$ cat config.mk
export PLATFORM = asap7
export DESIGN_NAME = cmp_pipe_flat
export DESIGN_NICKNAME = d
export VERILOG_FILES = /design/src/rtl/cmp_pipe_pkg.sv /design/src/rtl/cmp_pipe_if.sv /design/src/rtl/cmp_merge.sv /design/src/rtl/cmp_pipe.sv /design/src/flat_wrapper.sv
export SDC_FILE = /design/constraint.sdc
export NUM_CORES = 1
export LEC_CHECK = 0
export BUFFER_PORTS_ARGS = -buffer_cell BUFx2_ASAP7_75t_R
export CAP_MARGIN = 25
export CORE_MARGIN = 1.5
export CORE_UTILIZATION = 35
export CORNER = TC
export DETAILED_ROUTE_END_ITERATION = 8
export SLEW_MARGIN = 20
export SYNTH_ARGS = -nofsm -noshare
export SYNTH_HDL_FRONTEND = slang
export SYNTH_HIERARCHICAL = 1
export SYNTH_MINIMUM_KEEP_SIZE = 0
export SYNTH_SLANG_ARGS = --single-unit
$ cat constraint.sdc
# times in ps, capacitances in fF
create_clock -name clk -period 440 [get_ports clk]
set_clock_uncertainty 15 [all_clocks]
set_input_delay 66 -clock clk [delete_from_list [all_inputs] [get_ports clk]]
set_output_delay 66 -clock clk [all_outputs]
set_load 1 [all_outputs]
$ cat src/rtl/cmp_pipe_pkg.sv
// Shared constants and helpers for the pipelined magnitude comparator:
// flag bit positions inside a lt/eq/gt triple and the per-bit leaf compare.
package cmp_pipe_pkg;

  localparam int CMP_LT   = 0;
  localparam int CMP_EQ   = 1;
  localparam int CMP_GT   = 2;
  localparam int TRIPLE_W = 3;

  typedef logic [TRIPLE_W-1:0] triple_t;

  function automatic triple_t leaf_triple(input logic ai, input logic bi);
    triple_t t;
    t         = '0;
    t[CMP_LT] = ~ai & bi;
    t[CMP_EQ] = ~(ai ^ bi);
    t[CMP_GT] = ai & ~bi;
    return t;
  endfunction

  // The sign bit of a two's complement operand weighs negatively, so its
  // lt/gt sense is inverted relative to an unsigned compare.
  function automatic triple_t swap_order(input triple_t t);
    triple_t s;
    s         = t;
    s[CMP_LT] = t[CMP_GT];
    s[CMP_GT] = t[CMP_LT];
    return s;
  endfunction

endpackage

$ cat src/rtl/cmp_pipe_if.sv
// Valid/ready bundle for cmp_pipe: operand/tag input side and result output side.
interface cmp_pipe_if #(
  parameter int ORDER = 3,
  parameter int TW    = 4
) ();

  localparam int W = 1 << ORDER;

  logic          in_valid;
  logic          in_ready;
  logic [W-1:0]  a;
  logic [W-1:0]  b;
  logic          sgn;
  logic [TW-1:0] in_tag;
  logic          out_valid;
  logic          out_ready;
  logic          lt;
  logic          eq;
  logic          gt;
  logic [TW-1:0] out_tag;

  modport slave (
    input  in_valid, a, b, sgn, in_tag, out_ready,
    output in_ready, out_valid, lt, eq, gt, out_tag
  );

  modport master (
    output in_valid, a, b, sgn, in_tag, out_ready,
    input  in_ready, out_valid, lt, eq, gt, out_tag
  );

endinterface

$ cat src/rtl/cmp_merge.sv
// Combinational merge of two adjacent lt/eq/gt triples: the high half decides
// unless it is equal, in which case the low half decides.
module cmp_merge
  import cmp_pipe_pkg::*;
(
  input  triple_t low,
  input  triple_t high,
  output triple_t merged
);

  always_comb begin
    merged         = '0;
    merged[CMP_LT] = high[CMP_EQ] ? low[CMP_LT] : high[CMP_LT];
    merged[CMP_EQ] = low[CMP_EQ] & high[CMP_EQ];
    merged[CMP_GT] = high[CMP_EQ] ? low[CMP_GT] : high[CMP_GT];
  end

endmodule

$ cat src/rtl/cmp_pipe.sv
// Pipelined W = 2**ORDER bit magnitude comparator: one reduction-tree level per
// register stage, with an elastic valid/ready chain so bubbles collapse.
module cmp_pipe
  import cmp_pipe_pkg::*;
#(
  parameter int ORDER = 3,
  parameter int TW    = 4
) (
  input  logic       clk,
  input  logic       reset,
  cmp_pipe_if.slave  bus
);

  localparam int W      = 1 << ORDER;
  localparam int FLAT_W = TRIPLE_W * (2 * W - 1);
  localparam int TOP    = TRIPLE_W * (2 * W - 2);

  logic [ORDER:0]   v;
  logic [ORDER+1:0] adv;
  logic [TW-1:0]    tag_q [ORDER+1];
  // All stage registers laid out back to back: stage k of W>>k triples
  // starts at triple offset 2W - 2(W>>k).
  logic [FLAT_W-1:0] flags;

  always_comb begin
    adv          = '0;
    adv[ORDER+1] = bus.out_ready;
    for (int k = ORDER; k >= 0; k--) begin
      adv[k] = ~v[k] | adv[k+1];
    end
  end

  assign bus.in_ready = adv[0];

  always_ff @(posedge clk) begin
    if (reset) begin
      v <= '0;
    end else begin
      if (adv[0]) v[0] <= bus.in_valid;
      for (int k = 1; k <= ORDER; k++) begin
        if (adv[k]) v[k] <= v[k-1];
      end
    end
  end

  always_ff @(posedge clk) begin
    if (adv[0]) tag_q[0] <= bus.in_tag;
    for (int k = 1; k <= ORDER; k++) begin
      if (adv[k]) tag_q[k] <= tag_q[k-1];
    end
  end

  for (genvar k = 0; k <= ORDER; k++) begin : g_stage
    localparam int N   = W >> k;
    localparam int OFF = TRIPLE_W * (2 * W - 2 * N);

    logic [TRIPLE_W*N-1:0] d;
    logic [TRIPLE_W*N-1:0] q;

    if (k == 0) begin : g_leaf
      always_comb begin
        d = '0;
        for (int i = 0; i < W; i++) begin
          d[TRIPLE_W*i +: TRIPLE_W] = leaf_triple(bus.a[i], bus.b[i]);
        end
        if (bus.sgn) begin
          d[TRIPLE_W*(W-1) +: TRIPLE_W] = swap_order(leaf_triple(bus.a[W-1], bus.b[W-1]));
        end
      end
    end else begin : g_tree
      localparam int PREV = TRIPLE_W * (2 * W - 4 * N);
      for (genvar j = 0; j < N; j++) begin : g_pair
        cmp_merge u_merge (
          .low    (flags[PREV + TRIPLE_W*(2*j)   +: TRIPLE_W]),
          .high   (flags[PREV + TRIPLE_W*(2*j+1) +: TRIPLE_W]),
          .merged (d[TRIPLE_W*j +: TRIPLE_W])
        );
      end
    end

    always_ff @(posedge clk) begin
      if (adv[k]) q <= d;
    end

    assign flags[OFF +: TRIPLE_W*N] = q;
  end

  // Data registers are never reset, so everything visible is gated by valid.
  assign bus.out_valid = v[ORDER];
  assign bus.lt        = v[ORDER] & flags[TOP + CMP_LT];
  assign bus.eq        = v[ORDER] & flags[TOP + CMP_EQ];
  assign bus.gt        = v[ORDER] & flags[TOP + CMP_GT];
  assign bus.out_tag   = v[ORDER] ? tag_q[ORDER] : '0;

endmodule

$ cat src/flat_wrapper.sv
// flat-port wrapper written by rule: the top's interface ports become plain ports
module cmp_pipe_flat import cmp_pipe_pkg::*;
#(
  parameter int ORDER = 3,
  parameter int TW    = 4
)
  (clk, reset, bus_in_valid, bus_a, bus_b, bus_sgn, bus_in_tag, bus_out_ready, bus_in_ready, bus_out_valid, bus_lt, bus_eq, bus_gt, bus_out_tag);
  cmp_pipe_if #(.ORDER(ORDER), .TW(TW)) bus_i ();
  input  logic clk;
  input  logic reset;
  input wire logic [$bits(bus_i.in_valid)-1:0] bus_in_valid;
  input wire logic [$bits(bus_i.a)-1:0] bus_a;
  input wire logic [$bits(bus_i.b)-1:0] bus_b;
  input wire logic [$bits(bus_i.sgn)-1:0] bus_sgn;
  input wire logic [$bits(bus_i.in_tag)-1:0] bus_in_tag;
  input wire logic [$bits(bus_i.out_ready)-1:0] bus_out_ready;
  output wire logic [$bits(bus_i.in_ready)-1:0] bus_in_ready;
  output wire logic [$bits(bus_i.out_valid)-1:0] bus_out_valid;
  output wire logic [$bits(bus_i.lt)-1:0] bus_lt;
  output wire logic [$bits(bus_i.eq)-1:0] bus_eq;
  output wire logic [$bits(bus_i.gt)-1:0] bus_gt;
  output wire logic [$bits(bus_i.out_tag)-1:0] bus_out_tag;
  assign bus_i.in_valid = bus_in_valid;
  assign bus_i.a = bus_a;
  assign bus_i.b = bus_b;
  assign bus_i.sgn = bus_sgn;
  assign bus_i.in_tag = bus_in_tag;
  assign bus_i.out_ready = bus_out_ready;
  assign bus_in_ready = bus_i.in_ready;
  assign bus_out_valid = bus_i.out_valid;
  assign bus_lt = bus_i.lt;
  assign bus_eq = bus_i.eq;
  assign bus_gt = bus_i.gt;
  assign bus_out_tag = bus_i.out_tag;
  cmp_pipe #(.ORDER(ORDER), .TW(TW)) u_core (.clk(clk), .reset(reset), .bus(bus_i));
endmodule
== Word-level counts from Yosys, hierarchy flattened ==
Memory sizes are Yosys's and may differ from the RTL's.
Cells that the tools add are included.

* Register bits after elaboration: 49
* Bits in writable memories: 16
* Input bits: 25
* Word-level logic and storage cells: 99
* Output and inout port bits: 9
* Memories kept: 1

{| class="wikitable"
|+ Memories
! name !! words !! width !! rd ports !! clocked after Yosys merged registers in !! wr ports !! RTL line !! RTL
|-
| u_core.tag_q || 4 || 4 || 4 || 0 || 4 || cmp_pipe.sv:20 || <nowiki>logic [TW-1:0] tag_q [ORDER+1];</nowiki>
|}

* Bitwise operators: 66
* Muxes and demuxes: 24

{| class="wikitable"
|+ Operators with widths
! operator !! number
|-
| $not 1->1 || 28
|-
| $and 1x1->1 || 26
|-
| $mux 1 || 22
|-
| $xor 1x1->1 || 8
|-
| $mux 4 || 1
|-
| $or 1x1->1 || 4
|-
| $mux 3 || 1
|}

== Logic depth before layout (Yosys ltp) ==
Gate-level depths: netlist of run 1.

* Depth after elaboration: 7
* Depth in mapped cells: 7
* Depth with buffers taken out: 5

== By module ==
The synthesis of run 1 kept the hierarchy.

{| class="wikitable"
|+ By module, submodules not included
! module !! times used !! area an instance (sq um) !! cells an instance !! seq. area each (sq um)
|-
| cmp_pipe || 1 || 37.850 || 298 || 18.954
|-
| cmp_merge || 7 || 0.510 || 6 || 0.000
|}

== Worst setup path before layout of run 1 ==
OpenSTA, ideal clock, no wires.

* Path kind: in2out
* Start: input port bus_out_ready
* End: output port bus_in_ready
* Cell stages on the path: 5
* Setup slack: 170.2 ps
* Arrival: 188.8 ps
* Data required time: 359.0 ps
* Buffers on the path: 2
* Path through: OR4x1 BUFx6f NOR2x2 INVx4 BUFx12f

* Longest elaborated chain between the ends: 4

{| class="wikitable"
|+ Ends and longest elaborated chain
! item !! RTL line !! RTL
|-
| start: declaration || flat_wrapper.sv:16 || <nowiki>input wire logic [$bits(bus_i.out_ready)-1:0] bus_out_ready;</nowiki>
|-
| $or 1x1->1 (4 in series) || cmp_pipe.sv:29 || <nowiki>adv[k] = ~v[k] | adv[k+1];</nowiki>
|-
| end: declaration || flat_wrapper.sv:17 || <nowiki>output wire logic [$bits(bus_i.in_ready)-1:0] bus_in_ready;</nowiki>
|}

No other way between the ends.

== Final worst setup path of run 1 ==
* Start: register u_core.v[3]
* End: output port bus_in_ready

* Longest elaborated chain between the ends: 5

{| class="wikitable"
|+ Ends and longest elaborated chain
! item !! RTL line !! RTL
|-
| start: declaration || cmp_pipe.sv:18 || <nowiki>logic [ORDER:0] v;</nowiki>
|-
| start signal: indexed assignment || cmp_pipe.sv:41 || <nowiki>if (adv[k]) v[k] <= v[k-1];</nowiki>
|-
| $not 1->1 || cmp_pipe.sv:29 ||
|-
| $or 1x1->1 (4 in series) || cmp_pipe.sv:29 ||
|}

No other way between the ends.

==> results.ini, run 1 <==
[global_routing]
first_global_vias = 2260
track_usage = 0.0365
grt_pass1_wl_um = 941
grt_max_degree = 34
overflow = 0

[critical_path]
max_stage_delay_ps = 95
worstPathCellList = OR4x1 -> NOR2x2 -> INVx4 -> BUFx2
worstPathRequired_ps = 359
worstPathArrival_ps = 301
worstSetupStartpointType = flip-flop
crit_family = flip-flops
crit_path_top_delay_cell = DFFHQNx1
worst-setup-path-type = flip-flop to primary output
cp.buffers_inverters = 2
cp-end-kind = primary output
crit_fanout = 33

[floorplan]
start_util = 0.362
rows = 39
core_um2 = 114
die_y_um = 13.9
ios = 34
die_w_um = 13.9
die_area_um2 = 193

[timing]
tns_ps = 0
final.period_utilization = 0.868
min_period_ps = 382
tightest_slew_ps = 177
setup-violations-final = 0
fmax_mhz = 2620
rsz0062_at_grt = false
slew_violations = 0
slew_headroom = 0.446
final_hold_viol_count = 0
finalWorstSetupSlack_ps = 58.2

[drt]
drt-initial-drc-count = 25
wl_m2_um = 268
final_antenna_net_count = 0
wl_m4_um = 38
first_pass_iters = 2
vias = 2341
dr_wl_m3_um = 201
route.detailed.wl_per_inst_um = 1.17
via_per_inst = 5.16
drc = 0
totalWireLength_um = 530

[logic_synthesis]
syn_nets = 365
yosysWarnings = 40
yosys_register_bits = 65
synth.cell_area_um2 = 41.4
synth_cells = 340
ys_types = 20
synth_area_per_cell_um2 = 0.122
yosysSeqAreaShare = 0.458

[power_and_ir_drop]
p_leak_uw = 0.0390
peakVddDrop_uv = 1980
powerDensity_nw_per_um2 = 8050

[clock_tree]
cts_max_path_buffers = 2
clock_latency_ps = 61
clk_pin_slew_worst_paths_ps = 20
cts_root_buf = BUFx4
postCtsSetupRepairBufs = 0
cts_hold_buf = 0
cts_tree = built
htree_levels = 3
cts_made_buffers = 9
cts_resized = 0
clock-sinks = 65

[layout]
final_nets = 398
final_common_cell = INVx1
area_delta_synth_final_pct = 12.8
num_antenna_cells = 0
drive_gt1_frac = 0.340
layout_common_cells = 76 x INVx1, 65 x DFFHQNx1, 39 x AO21x1

[placed_design]
post-place-ws_ps = 124
dp_hpwl_um = 394
place.port_buffers = 33
place_congestion = 0.477

[run]
max_cap_viol_count = 0

[run_status]
status = finished, final reports clean

[min_path]
hold_path_class = input port to flip-flop

[final timing paths]
check	cells after the start	end	slack, ps	startpoint
worst max-delay path	4	bus_in_ready	58	u_core/v[3]$_SDFFE_PP0P_
worst max register to register	4	u_core/g_stage[0].q[23]$_DFFE_PP_	145	u_core/v[3]$_SDFFE_PP0P_
worst min register to register	1	u_core/v[2]$_SDFFE_PP0P_	38	u_core/v[1]$_SDFFE_PP0P_
worst min-delay path	2	u_core/v[3]$_SDFFE_PP0P_	5	reset
[cell type report]
| class | count | area, um2 |
|---|---|---|
| inverter | 77 | 3.41 |
| fill | 608 | 67.5 |
| timing repair buffer | 35 | 2.58 |
| sequential | 65 | 19.0 |
| tap | 78 | 2.27 |
| clock inverter | 1 | 0.0729 |
| multi-input combinational | 185 | 17.7 |
| clock buffer | 13 | 1.75 |
[through the flow]
step	total power, uW	std cells	util	hold WS [ps]	area, um2
floorplan	239	340	-	35.7	41.4
global placement	248	440	0.393	38.8	44.9
detailed placement	248	440	0.393	38.0	44.9
CTS	379	454	0.409	3.25	46.7
global route	389	454	0.409	1.45	46.7
finish	376	454	0.409	5.25	46.7
[flip-flops by register name, indices dropped and copies added (netlist names)]
signal	flops
u_core/tag_q	16
u_core/v	4
u_core/g_stage.q	45
[cells by family after synthesis]
logic type / share of synthesized area
and+or+nand+nor: 0.209
buffers and inverters: 0.115
AOI/OAI and AO/OA: 0.188
DFF: 0.458
xor gates and xnor gates: 0.0310
[Yosys cell counts]
master | count | area share
AND2x2 | 29 | 0.061
AND3x1 | 18 | 0.038
AO21x1 | 39 | 0.082
AO21x2 | 22 | 0.054
AOI21x1 | 3 | 0.0084
BUFx12f | 1 | 0.0063
BUFx2 | 9 | 0.016
BUFx6f | 3 | 0.011
DFFHQNx1 | 65 | 0.46
INVx1 | 76 | 0.080
INVx4 | 1 | 0.0021
NAND2x1 | 12 | 0.025
NOR2x1 | 33 | 0.070
NOR2x2 | 1 | 0.0035
OA21x2 | 13 | 0.032
OA31x2 | 2 | 0.011
OR2x2 | 3 | 0.0063
OR3x1 | 1 | 0.0021
OR4x1 | 1 | 0.0025
XNOR2x2 | 8 | 0.031
[where the power goes]
part / internal, uW / switching (uW) / leakage (uW)
clock network: 76.0 / 58.9 / 0.00238
registers: 188 / 7.64 / 0.0148
logic: 28.1 / 17.8 / 0.0218
[routing by layer]
layer / share of wire / track usage / up-vias
M7: 0 / 0 / -
M6: 0 / 0 / 0
M5: 0.042 / 0.0188 / 0
M4: 0.072 / 0.0205 / 22
M3: 0.38 / 0.0566 / 65
M2: 0.51 / 0.0868 / 1155
M1: - / - / 1099
Power figures use the tool's default switching activity.
==> run 2: changes to the inputs <==
clock period = 370 ps   (was 440 ps; I/O delays follow)
==> run 2 against run 1 <==
Against the previous run: first-iteration DRC count up 140%; critical path type unchanged; routed wire length up 0.75%; combinational power up 22%; global-route usage about the same; final cell count up 2.0%; final area up 3.1%; sequential cell count unchanged; non-clock buffer count up 7; setup slack worse by 13 ps.
==> results.ini, run 2 (synthesis gave the netlist of run 1 again) <==
[run_status]
status = finished, final reports clean

[critical_path]
worst-setup-path-type = flip-flop to primary output
crit_family = simple AND/OR/NAND/NOR gates
cp.buffers_inverters = 2  ; unchanged
worstSetupStartpointType = flip-flop
crit_fanout = 33  ; unchanged
critical_path_depth = 4  ; unchanged
worstPathArrival_ps = 254  ; -46 ps
max_stage_delay_ps = 62  ; -33 ps
timing.rr.end = u_core/tag_q[1][2]$_DFFE_PP_
crit_path_top_delay_cell = DFFHQNx1
worstPathRequired_ps = 300  ; -59 ps
reg2reg_from = u_core/v[2]$_SDFFE_PP0P_
cp-end-kind = primary output
ff2ff_setup_slack_ps = 123  ; -23 ps
worstPathCellList = OR4x1 -> NOR2x2 -> INVx4 -> BUFx2
r2r_cells = 4  ; unchanged

[power_and_ir_drop]
power.switching_uw = 110  ; +31%
intPower_uw = 400  ; +37%
pwr-share-clk = 0.436  ; +0.077
p_leak_uw = 0.0411  ; +5.4%
p_sw_frac = 0.216  ; -0.00829
peakVddDrop_uv = 4050  ; +100%
powerDensity_nw_per_um2 = 10600  ; +32%
combinationalPowerShare = 0.110  ; -0.012
sequentialPowerShare = 0.454  ; -0.065

[floorplan]
die_y_um = 13.9  ; unchanged
die_area_um2 = 193  ; unchanged
start_util = 0.362  ; unchanged
die_w_um = 13.9  ; unchanged
core_um2 = 114  ; unchanged
rows = 39  ; unchanged
ios = 34  ; unchanged

[drt]
route.detailed.wl_per_inst_um = 1.15  ; -1.2%
drc = 0  ; unchanged
routed.top_layer = M5
final_antenna_net_count = 0  ; unchanged
via_per_inst = 5.13  ; -0.60%
vias = 2373  ; +1.4%
dr_wl_m3_um = 214  ; +6.5%
first_pass_iters = 2  ; unchanged
totalWireLength_um = 534  ; +0.75%
wl_m2_um = 254  ; -5.2%
wl_m4_um = 42  ; +11%
drt-initial-drc-count = 61  ; +140%

[layout]
fillCellCount = 597  ; -1.8%
drive_gt1_frac = 0.356  ; +0.0154
area_delta_synth_final_pct = 16.3
finalInstanceArea_um2 = 48.2  ; +3.1%
final_common_cell = INVx1
largest_registers = u_core/g_stage.q x45, u_core/tag_q x16, u_core/v x4
num_antenna_cells = 0  ; unchanged
layout_common_cells = 76 x INVx1, 65 x DFFHQNx1, 39 x BUFx2, 39 x AO21x1, 33 x NOR2x1
top_register = u_core/g_stage.q
largest_register_ff_count = 45  ; unchanged
final_nets = 405  ; +1.8%

[clock_tree]
cts_tree = built
cts_made_buffers = 9  ; unchanged
htree_levels = 3  ; unchanged
cts_resized = 0  ; unchanged
clk_pin_slew_worst_paths_ps = 23  ; +3 ps
cts_max_path_buffers = 2  ; unchanged
clock-sinks = 65  ; unchanged
cts_root_buf = BUFx4
clock_latency_ps = 62  ; about the same

[timing]
fmax_mhz = 3080
min_period_ps = 325
tightest_slew_ps = 175  ; -2.17 ps
slew_headroom = 0.453  ; +0.00677
slew_violations = 0  ; unchanged
setup-violations-final = 0  ; unchanged
rsz0062_at_grt = false
tns_ps = 0  ; unchanged
final_hold_viol_count = 0  ; unchanged
finalWorstSetupSlack_ps = 45.0  ; -13.2 ps
final.period_utilization = 0.878
holdWs_ps = 8.75  ; +3.50 ps

[placed_design]
dpl-instance-area_um2 = 45.0  ; +0.19%
dp_hpwl_um = 396  ; +0.56%
post-place-ws_ps = 92.5  ; -31.9 ps
place.port_buffers = 33  ; unchanged
place_congestion = 0.473  ; -0.69%

[run]
max_cap_viol_count = 0  ; unchanged

[global_routing]
overflow = 0  ; unchanged
grt_max_degree = 34  ; unchanged
track_usage = 0.0364  ; -0.000100
grt_pass1_wl_um = 931  ; -1.1%
first_global_vias = 2297  ; +1.6%

[min_path]
hold_path_class = input port to flip-flop
worstHoldStart = reset
worst_hold_path.endpoint = u_core/v[1]$_SDFFE_PP0P_
min_path_cells = 3  ; +1

-- run 2: changes by cell type in the layout (fill, tap and decap cells not counted), sizes merged --
cell,previous run,this run
BUF,48,56
INV,78,79
-- run 2: repair_timing --
item                                    in CTS  in global routing
endpoints found under the setup margin       0                  0
setup buffers                                0                  0
hold endpoints to repair                     7                  1
hold buffers                                 5                  1
-- run 2: layout make-up --
| type | instances | area, um2 | area share |
|---|---|---|---|
| flip-flops and latches | 65 | 19.0 | 0.393 |
| multi-input cells | 185 | 17.7 | 0.367 |
| inverters | 77 | 3.41 | 0.0708 |
| repair buffers | 42 | 3.11 | 0.0644 |
| clock buffers | 14 | 2.55 | 0.0530 |
| well taps | 78 | 2.27 | 0.0472 |
| clock inverters | 2 | 0.190 | 0.00393 |
-- run 2: per-stage QoR --
stage                     total power [uW]   util  instances
after CTS                              515  0.421        462
final                                  511  0.422        463
after global routing                   526  0.422        463
after global placement                 295  0.394        441
after floorplan                        285      -        340
after detailed placement               295  0.394        441
-- run 2: worst max-delay path by stage --
| stage | start | endpoint | slack (ps) |
|---|---|---|---|
| after floorplan | u_core/v[2]$_SDFFE_PP0P_ | bus_in_ready | 119 |
| after global placement | bus_out_ready | bus_in_ready | 92 |
| after detailed placement | bus_out_ready | bus_in_ready | 92 |
| after CTS | u_core/v[2]$_SDFFE_PP0P_ | bus_in_ready | 41 |
| after global routing | u_core/v[2]$_SDFFE_PP0P_ | bus_in_ready | 30 |
| final | u_core/v[2]$_SDFFE_PP0P_ | bus_in_ready | 45 |
-- run 2: tightest hold or removal path: stages --
cell and delay [ps]:
BUFx2 13, BUFx2 22, AOI21x1 10
-- run 2: per-layer routing --
metal | vias up | global-route usage
M7 | - | 0
M6 | 0 | 0
M5 | 0 | 0.0165
M4 | 20 | 0.0220
M3 | 84 | 0.0611
M2 | 1154 | 0.0817
M1 | 1115 | -
-- run 2: power by group through the flow --
stage,Combinational [uW],Sequential [uW],Clock [uW]
CTS,56.6,232,226
global route,60.0,233,234
finish,56.3,232,223
detailed placement,55.6,240,0
floorplan,45.7,239,0
global placement,54.9,240,0
==> run 3: changes to the inputs <==
SYNTH_HIERARCHICAL = unset   (was 1)
SYNTH_MINIMUM_KEEP_SIZE = unset   (was 0)
==> run 3 against run 2 <==
Against the previous run: sequential cell count stayed put; core utilization is 0.39 points lower; synthesized area is 5.8% lower; sequential power is 3% higher; highest routed layer unchanged; worst hold slack worse by 3.5 ps; final cell count is 10% lower; final area is 6.4% lower; non-clock buffer count stayed put; combinational power is 2% lower; register-to-register slack worse by 31 ps; critical path type unchanged; power is 11% lower.
==> results.ini, run 3 <==
[logic_synthesis]
synth_xor_area_frac = 0.0329  ; +0.00190
synth_comb_area_leader = compound AO/OA/AOI/OAI gates
yosysSeqAreaShare = 0.486  ; +0.0280
synth_compound_area_frac = 0.230  ; +0.0425
synthArstFlopShare = 0  ; unchanged
synthTopCellsByCount = 65 x DFFHQNx1, 49 x INVx1, 31 x AO21x1
synthAdderAreaFrac = 0  ; unchanged
syn_nets = 316  ; -13%
synth_area_leaders = DFFHQNx1 49%, AO21x1 6.9%, AOI21x1 6.3%
ys_types = 23  ; +15%
yosysWarnings = 1  ; -98%
synthFlopType = DFFHQNx1
yosysTopAreaCellShare = 0.486  ; +0.0280
synthSimpleGateAreaFrac = 0.166  ; -0.0429
synth_cells = 291  ; -14%
synth.most_common_cell = DFFHQNx1
yosys_register_bits = 65  ; unchanged
synth_area_per_cell_um2 = 0.134  ; +10%
synth.cell_area_um2 = 39.0  ; -5.8%
synth_top_area_cell = DFFHQNx1

[floorplan]
die_w_um = 13.6  ; -2.3%
ios = 34  ; unchanged
core_um2 = 108  ; -5.5%
rows = 38  ; -2.6%
die_area_um2 = 184  ; -4.5%
die_y_um = 13.6  ; -2.3%
start_util = 0.361  ; -0.00115

[critical_path]
cp.buffers_inverters = 2  ; unchanged
worst-setup-path-type = flip-flop to primary output
crit_path_top_delay_cell = DFFHQNx1
worstPathRequired_ps = 300  ; about the same
crit_family = simple AND/OR/NAND/NOR gates
max_stage_delay_ps = 70  ; +9 ps
worstPathArrival_ps = 282  ; +27 ps
worstPathCellList = OR4x2 -> NOR2x2 -> INVx4 -> BUFx2
crit_fanout = 41  ; +24%
worstSetupStartpointType = flip-flop
cp-end-kind = primary output

[run]
max_cap_viol_count = 0  ; unchanged

[drt]
wl_m2_um = 265  ; +4.3%
route.detailed.wl_per_inst_um = 1.33  ; +15%
dr_wl_m3_um = 225  ; +5.1%
final_antenna_net_count = 0  ; unchanged
wl_m4_um = 35  ; -17%
totalWireLength_um = 551  ; +3.2%
via_per_inst = 5.55  ; +8.4%
vias = 2305  ; -2.9%
drt-initial-drc-count = 52  ; -15%
first_pass_iters = 2  ; unchanged
drc = 0  ; unchanged

[global_routing]
track_usage = 0.0398  ; +0.00335
first_global_vias = 2182  ; -5.0%
grt_max_degree = 42  ; +24%
grt_pass1_wl_um = 952  ; +2.3%
overflow = 0  ; unchanged

[timing]
setup-violations-final = 0  ; unchanged
rsz0062_at_grt = false
fmax_mhz = 2840  ; -7.7%
tns_ps = 0  ; unchanged
slew_violations = 0  ; unchanged
slew_headroom = 0.570  ; +0.117
min_period_ps = 352  ; +27.2 ps
final.period_utilization = 0.952  ; +0.0735
tightest_slew_ps = 138  ; -37.4 ps
holdWs_ps = 5.21  ; -3.54 ps
final_hold_viol_count = 0  ; unchanged

[clock_tree]
cts_made_buffers = 9  ; unchanged
cts_max_path_buffers = 2  ; unchanged
cts_tree = built
cts_resized = 0  ; unchanged
clock-sinks = 65  ; unchanged
htree_levels = 3  ; unchanged
clk_pin_slew_worst_paths_ps = 32  ; +10 ps
cts_root_buf = BUFx2
clock_latency_ps = 63  ; +2 ps

[power_and_ir_drop]
p_total_uw = 455  ; -11%
powerDensity_nw_per_um2 = 10100  ; -4.8%
peakVddDrop_uv = 3190  ; -21%
p_leak_uw = 0.0362  ; -12%

[placed_design]
place_congestion = 0.503  ; +6.3%
place.port_buffers = 33  ; unchanged
dp_hpwl_um = 419  ; +5.8%

[layout]
num_antenna_cells = 0  ; unchanged
area_delta_synth_final_pct = 15.6
final_common_cell = DFFHQNx1
largest_register_ff_count = 45  ; unchanged
top_register = u_core.g_stage.q
drive_gt1_frac = 0.342  ; -0.0137
final_nets = 359  ; -11%
layout_common_cells = 65 x DFFHQNx1, 49 x INVx1, 48 x BUFx2
largest_registers = u_core.g_stage.q x45, u_core.tag_q x16, u_core.v x4

[run_status]
status = finished, final reports clean

[min_path]
hold_path_class = input port to flip-flop

-- run 3: changes by cell type after synthesis, moves of 2 or more --
| cell | change |
|---|---|
| AO21x2 | -13 |
| AO21x1 | -8 |
| NAND2x1 | +2 |
| OA211x2 | +14 |
| AND2x2 | -17 |
| BUFx3 | +3 |
| OA21x2 | -6 |
| AOI21x1 | +18 |
| NOR2x1 | -11 |
| INVx1 | -27 |
| BUFx2 | -5 |
-- run 3: layout make-up --
cell class              count  area [um2]
well taps                  76        2.22
clock inverters             2       0.146
inverters                  50        2.23
flip-flops and latches     65        19.0
repair buffers             42        3.11
multi-input cells         166        16.7
clock buffers              14        1.74
fillers                   564        62.9
-- run 3: kinds of logic (layout without fill, tap and decap cells) --
family | Yosys count | after routing
compound gates | 85 | 85
simple gates | 73 | 73
flops | 65 | 65
buf+inv | 60 | 108
xor+xnor | 8 | 8
-- run 3: worst paths after layout --
check | to | cells past startpoint | slack [ps] | start
worst max-delay path | bus_in_ready | 4 | 18 | u_core.v[2]$_SDFFE_PP0P_
worst min-delay path | u_core.v[2]$_SDFFE_PP0P_ | 3 | 5 | reset
worst max register to register | u_core.g_stage[1].q[2]$_DFFE_PP_ | 3 | 92 | u_core.v[2]$_SDFFE_PP0P_
worst min register to register | u_core.g_stage[3].q[1]$_DFFE_PP_ | 1 | 36 | u_core.g_stage[3].q[1]$_DFFE_PP_
-- run 3: what timing repair did --
| action | 4_1_cts | 5_1_grt |
|---|---|---|
| setup buffers | 0 | 0 |
| endpoints found under the hold margin | 8 | 0 |
| hold buffers | 6 | 0 |
-- run 3: worst reg2reg max path: stages (launching register included) --
cell and delay [ps]:
DFFHQNx1 70, OR3x1 62, NOR2x1 80, AO21x1 38
-- run 3: power by group --
group          internal [uW]  leakage [uW]  switching, uW
clock network           85.4       0.00237           74.3
registers                226        0.0148           14.1
logic                   34.9        0.0190           20.5
total                    346        0.0362            109
-- run 3: through the flow --
step | util | setup slack [ps] | cells | instance area, um2
2_1_floorplan | - | 95.6 | 291 | 39.0
3_3_place_gp | 0.396 | 80.2 | 393 | 42.8
3_5_place_dp | 0.396 | 79.0 | 393 | 42.8
4_1_cts | 0.418 | 18.5 | 415 | 45.1
5_1_grt | 0.418 | 4.92 | 415 | 45.1
6_report | 0.418 | 17.8 | 415 | 45.1
-- run 3: routing by layer --
layer,track usage,up-vias,part of all wire
M5,0.0163,0,0.042
M1,-,1025,-
M7,0,-,0
M6,0,0,0
M3,0.0681,70,0.41
M2,0.0907,1188,0.48
M4,0.0222,22,0.064
